## src/rtl/trap_ctrl.sv

```systemverilog
// trap_ctrl: machine-mode trap sequencer (cause priority, CSR strobes, fetch redirect, privilege mode)
module trap_ctrl #(
    parameter logic [1:0] RESET_PRIV = 2'b00
) (
    input  logic        clk,
    input  logic        reset_x,
    input  logic        valid_in,
    input  logic [31:0] pc_in,
    input  logic [31:0] inst_in,
    input  logic [31:0] addr_in,
    input  logic        illegal_inst,
    input  logic        inst_misalign,
    input  logic        ecall_inst,
    input  logic        ebreak_inst,
    input  logic        mret_inst,
    input  logic        load_misalign,
    input  logic        store_misalign,
    input  logic [31:0] mtvec_in,
    input  logic [31:0] mepc_in,
    input  logic [31:0] mstatus_in,
    output logic        exception,
    output logic        mret,
    output logic [3:0]  mcause_out,
    output logic [31:0] mepc_out,
    output logic [31:0] mtval_out,
    output logic [1:0]  priv_mode,
    output logic        stall,
    output logic        flush,
    output logic        redirect,
    output logic [31:0] redirect_pc
);
    typedef enum logic [1:0] {IDLE, TRAP, RET, REDIR} state_t;
    state_t      r_state;
    logic        r_exc, r_mret, r_flush, r_redir;
    logic [3:0]  r_cause;
    logic [31:0] r_mepc, r_mtval, r_rpc;
    logic [1:0]  r_priv, r_mpp;
    logic        w_m, w_ill, w_trap, w_ret, w_evt, w_unused;
    logic [3:0]  w_cause;
    logic [31:0] w_mtval;
    assign w_m      = r_priv == 2'b11;
    assign w_ill    = illegal_inst | (mret_inst & ~w_m);
    assign w_trap   = valid_in & (w_ill | inst_misalign | ecall_inst | ebreak_inst | load_misalign | store_misalign);
    assign w_ret    = valid_in & mret_inst & w_m & ~w_trap;
    assign w_evt    = w_trap | w_ret;
    assign w_cause  = w_ill ? 4'd2 : inst_misalign ? 4'd0 : ecall_inst ? (w_m ? 4'd11 : 4'd8) :
                      ebreak_inst ? 4'd3 : load_misalign ? 4'd4 : 4'd6;
    assign w_mtval  = w_cause == 4'd2 ? inst_in :
                      (w_cause == 4'd0 || w_cause == 4'd4 || w_cause == 4'd6) ? addr_in : 32'd0;
    assign w_unused = ^{mstatus_in[31:13], mstatus_in[10:0]};
    assign stall       = (r_state != IDLE) | w_evt;
    assign exception   = r_exc;
    assign mret        = r_mret;
    assign flush       = r_flush;
    assign redirect    = r_redir;
    assign redirect_pc = r_rpc;
    assign mcause_out  = r_cause;
    assign mepc_out    = r_mepc;
    assign mtval_out   = r_mtval;
    assign priv_mode   = r_priv;
    // Trap/return sequencer; strobes are registered so each lasts exactly one state
    always_ff @(posedge clk or negedge reset_x) begin
        if (!reset_x) begin
            r_state <= IDLE;
            r_exc   <= 1'b0;
            r_mret  <= 1'b0;
            r_flush <= 1'b0;
            r_redir <= 1'b0;
            r_cause <= 4'd0;
            r_mepc  <= 32'd0;
            r_mtval <= 32'd0;
            r_rpc   <= 32'd0;
            r_priv  <= RESET_PRIV;
            r_mpp   <= 2'b00;
        end else begin
            case (r_state)
                IDLE: begin
                    if (w_trap) begin
                        r_cause <= w_cause;
                        r_mepc  <= pc_in;
                        r_mtval <= w_mtval;
                        r_exc   <= 1'b1;
                        r_flush <= 1'b1;
                        r_state <= TRAP;
                    end else if (w_ret) begin
                        r_mpp   <= mstatus_in[12:11];
                        r_mret  <= 1'b1;
                        r_flush <= 1'b1;
                        r_state <= RET;
                    end
                end
                TRAP: begin
                    r_priv  <= 2'b11;
                    r_rpc   <= mtvec_in & ~32'h3;
                    r_exc   <= 1'b0;
                    r_flush <= 1'b0;
                    r_redir <= 1'b1;
                    r_state <= REDIR;
                end
                RET: begin
                    r_priv  <= r_mpp;
                    r_rpc   <= mepc_in & ~32'h3;
                    r_mret  <= 1'b0;
                    r_flush <= 1'b0;
                    r_redir <= 1'b1;
                    r_state <= REDIR;
                end
                default: begin
                    r_redir <= 1'b0;
                    r_state <= IDLE;
                end
            endcase
        end
    end
endmodule

```

## config.mk

```make
export PLATFORM = asap7
export DESIGN_NAME = trap_ctrl
export DESIGN_NICKNAME = d
export VERILOG_FILES = /design/src/rtl/trap_ctrl.sv
export SDC_FILE = /design/constraint.sdc
export NUM_CORES = 1
export LEC_CHECK = 0
export BUFFER_PORTS_ARGS = -buffer_cell BUFx3_ASAP7_75t_R
export CORE_ASPECT_RATIO = 1.75
export CORE_UTILIZATION = 30
export CORNER = TC
export DETAILED_ROUTE_END_ITERATION = 6
export PLACE_DENSITY = 0.54
export SLEW_MARGIN = 10
export SYNTH_ARGS = -nofsm -noshare
export SYNTH_HDL_FRONTEND = slang
export SYNTH_SLANG_ARGS = --single-unit
export TNS_END_PERCENT = 1
```

## constraint.sdc

```tcl
# times in ps, capacitances in fF
create_clock -name clk -period 400 [get_ports clk]
set_input_delay 120 -clock clk [delete_from_list [all_inputs] [get_ports clk]]
set_output_delay 120 -clock clk [all_outputs]
set_load 2 [all_outputs]
```

==> impl_results.rst <==
.. list-table::
   :header-rows: 1

   * - Metric
     - Value
   * - Number of global-route vias before repair
     - 7,228
   * - Power share of the sequential group
     - 31.5%
   * - Number of warnings issued by yosys
     - 1
   * - N_diodes
     - 0
   * - Area of the multi-input gates
     - 40.9 um^2
   * - Fraction of power consumed by combinational cells
     - 58.0%
   * - Final slew viol count
     - 0
   * - Switching share of total power
     - 37.2%
   * - Number of clock sinks
     - 108
   * - Global-route wire length before repair
     - 3780 um
   * - Worst clock skew
     - 3.38 ps
   * - Number of endpoints failing setup at the final stage
     - 1
   * - Cell breakdown of the critical path
     - BUFx6f -> OR5x1 -> OR3x1 -> OAI21x1 -> AO21x1 -> BUFx3
   * - Average instance area after synthesis
     - 0.130 um^2
   * - Normalized max-slew margin
     - 33.6%
   * - Leak Pwr
     - 95.2 nW
   * - Violations in the final reports
     - setup timing
   * - Boundary Pins
     - 309
   * - Core Rows
     - 85
   * - Slack of the worst reg-to-reg path
     - 89 ps
   * - Type of destination of the critical path
     - output port
   * - Share of cells above drive strength 1
     - 48.5%
   * - Number of max-capacitance violations reported
     - 0
   * - Mapped Area
     - 91.3 um^2
   * - Chip height
     - 25.1 um
   * - Seq cells post-synth
     - 108
   * - Total Die Area
     - 381 um^2
   * - Worst Setup Start Kind
     - input pin
   * - Fillcell total
     - 1,632
   * - Placed standard-cell area
     - 123 um^2
   * - Clock latency on the worst-skew pair
     - 57 ps
   * - Antenna viol nets, final
     - 0
   * - Core region area
     - 301 um^2
   * - Effective utilization at floorplan
     - 30.3%
   * - Worst hold-check slack
     - 56.6 ps
   * - Gate Count Post-Synth
     - 701
   * - Worst min path class
     - reg2reg
   * - Critical path start-end classification
     - in2out
   * - Area added between synthesis and finish
     - 37.4%
   * - Via count
     - 7,214
   * - Clock tree root driver cell
     - BUFx8_ASAP7_75t_R
   * - CP bufs+invs
     - 2
   * - Critical path data arrival time
     - 285 ps
   * - Power share of the clock group
     - 10.5%
   * - Detailed-route wire length
     - 2460 um
   * - Total area of sequential cells
     - 40.9 um^2
   * - Worst-path cell with the longest stage delay
     - OR5x1_ASAP7_75t_R
   * - Number of port buffers
     - 272
   * - Final period util
     - 101%
   * - Clock transition at the registers of the reported paths
     - 19 ps
   * - Final Instance Area
     - 125 um^2
   * - CP Data Required Time
     - 280 ps
   * - Setup repair after global routing missed its margin
     - yes
   * - Post-detailed-route DRC marker count
     - 0
   * - Global route overflow
     - 0
   * - TritonCTS clock tree
     - done
   * - Initial detailed-routing violation count
     - 112
   * - TritonCTS buffer count
     - 9
   * - Vias per cell
     - 5.85
   * - Transition time of the tightest slew-check pin
     - 213 ps
   * - Fmax achieved
     - 2470 MHz
   * - Fin nets
     - 1,261
   * - Deepest level of the CTS H-tree
     - 3
   * - Final routed wire length divided by cell count
     - 2.00 um
   * - Placed wire-length estimate after detailed placement
     - 1880 um
   * - Distinct cells, synth
     - 25
   * - Overall die width
     - 15.2 um
   * - Gr usage total
     - 8.01%
   * - CP max FO
     - 4
   * - Hold buffers post-CTS
     - 0
   * - P per Cell Area
     - 15,700 nW/um^2
   * - Hold Violations, Final
     - 0
   * - Share of the yosys chip area belonging to registers
     - 44.8%
   * - IR Drop Worst-Case VDD
     - 3380 uV
   * - Final worst setup slack
     - -4.66 ps
   * - Iteration count of the initial detailed-routing pass
     - 4
   * - Outcome
     - complete, but fails checks
   * - Switching power
     - 0.731 mW
   * - Pint
     - 1.24 mW
   * - Critical Path Max Stage Delay
     - 52 ps
   * - Post-route minimum period
     - 405 ps
   * - Largest delay contributor family on the critical path
     - simple AND/OR/NAND/NOR gates
   * - Routability congestion estimate from global placement
     - 0.552
   * - Clk buf depth
     - 2
   * - Maximum number of pins on one net before global-route repair
     - 77
## cell usage in the layout, fill, tap and decap left out, types with 10 or more instances in the layout
master	instances
BUFx8_ASAP7_75t_R	10
OA211x2_ASAP7_75t_R	30
OA21x2_ASAP7_75t_R	101
AOI21x1_ASAP7_75t_R	32
OR2x2_ASAP7_75t_R	35
DFFASRHQNx1_ASAP7_75t_R	108
NAND2x1_ASAP7_75t_R	34
AND2x2_ASAP7_75t_R	38
AO21x1_ASAP7_75t_R	101
NOR2x1_ASAP7_75t_R	32
TIEHIx1_ASAP7_75t_R	108
BUFx3_ASAP7_75t_R	283
INVx1_ASAP7_75t_R	114
## worst paths after layout
check / depth (start not counted) / from / to
worst min-delay path: 1 / r_mpp[1] / priv_mode[1]
worst max-delay path: 6 / store_misalign / stall
min in group asynchronous: 1 / reset_x / mtval_out[29]
worst min register to register: 1 / r_mpp[1] / priv_mode[1]
worst max register to register: 6 / priv_mode[1] / mepc_out[8]
max in group asynchronous: 2 / reset_x / redirect_pc[26]
## cells in the mapped netlist
cell type,count,share of area (%)
AO221x1_ASAP7_75t_R,2,0.32
OA21x2_ASAP7_75t_R,101,11
AOI22x1_ASAP7_75t_R,2,0.32
NAND2x2_ASAP7_75t_R,1,0.16
OR3x1_ASAP7_75t_R,4,0.38
AND2x2_ASAP7_75t_R,38,3.6
XNOR2x2_ASAP7_75t_R,1,0.18
OAI21x1_ASAP7_75t_R,2,0.26
BUFx2_ASAP7_75t_R,48,3.8
AO21x1_ASAP7_75t_R,101,9.7
INVx1_ASAP7_75t_R,114,5.5
AND3x1_ASAP7_75t_R,2,0.19
AOI21x1_ASAP7_75t_R,32,4.1
OA211x2_ASAP7_75t_R,30,3.8
NOR2x1_ASAP7_75t_R,32,3.1
OR5x1_ASAP7_75t_R,1,0.13
TIEHIx1_ASAP7_75t_R,1,0.048
TIELOx1_ASAP7_75t_R,1,0.048
NAND2x1_ASAP7_75t_R,34,3.3
OR2x2_ASAP7_75t_R,35,3.4
OA31x2_ASAP7_75t_R,1,0.24
BUFx6f_ASAP7_75t_R,6,0.96
OR4x1_ASAP7_75t_R,2,0.22
AND4x1_ASAP7_75t_R,2,0.22
DFFASRHQNx1_ASAP7_75t_R,108,45
## power by group through the flow
stage	clock network [mW]	logic [mW]	registers [mW]
after floorplan	0	0.815	0.616
after CTS	0.214	1.15	0.621
final	0.206	1.14	0.620
after global routing	0.224	1.20	0.629
after global placement	0	1.14	0.629
after detailed placement	0	1.14	0.631
## through the flow
stage | power [mW] | instances | utilization (%) | TNS (ps) | setup slack (ps)
floorplan | 1.43 | 809 | - | 0 | 7.17
global placement | 1.77 | 1216 | 40.8 | -8.46 | -8.46
detailed placement | 1.78 | 1216 | 40.8 | -8.44 | -8.44
CTS | 1.99 | 1234 | 41.6 | -3.11 | -3.11
global route | 2.05 | 1234 | 41.7 | -10.9 | -10.9
finish | 1.97 | 1234 | 41.7 | -4.66 | -4.66
## timing repair
action,CTS,global route
endpoints found under the hold margin,0,0
pin swaps,3,0
endpoints found under the setup margin,1,1
resized for setup,5,1
setup buffers,2,0
cloned,0,0
## cell families after synthesis
kind of cell / share of synthesized area, %
DFF: 44.8
xor gates and xnor gates: 0.176
buffers and inverters: 10.3
and+or+nand+nor: 14.6
other: 0.0958
AOI/OAI and AO/OA: 30.0
## sequential cells by signal (all words and copies together) (netlist names)
signal	flops
priv_mode	2
mcause_out	4
redirect	1
mret	1
mepc_out	32
redirect_pc	30
r_mpp	2
r_state	2
mtval_out	32
exception	1
flush	1
## metal layers
metal  wire (um)  part of all wire, %  up-vias  track usage (%)
M7             0                    0        -                0
M6             0                    0        0                0
M5           189                  7.7        4             4.31
M4           259                   11      148             3.54
M3          1170                   47      406             16.2
M2           847                   34     3789             15.2
M1             -                    -     2867                -
## layout make-up
cell class / instances / area share (%)
clock inverters: 3 / 0.209
tie cells: 110 / 3.84
inverters: 114 / 3.97
multi-input cells: 423 / 32.6
flip-flops and latches: 108 / 32.6
clock buffers: 13 / 1.57
repair buffers: 293 / 21.2
well taps: 170 / 3.95
No activity file was read; power rests on OpenSTA's default activity.
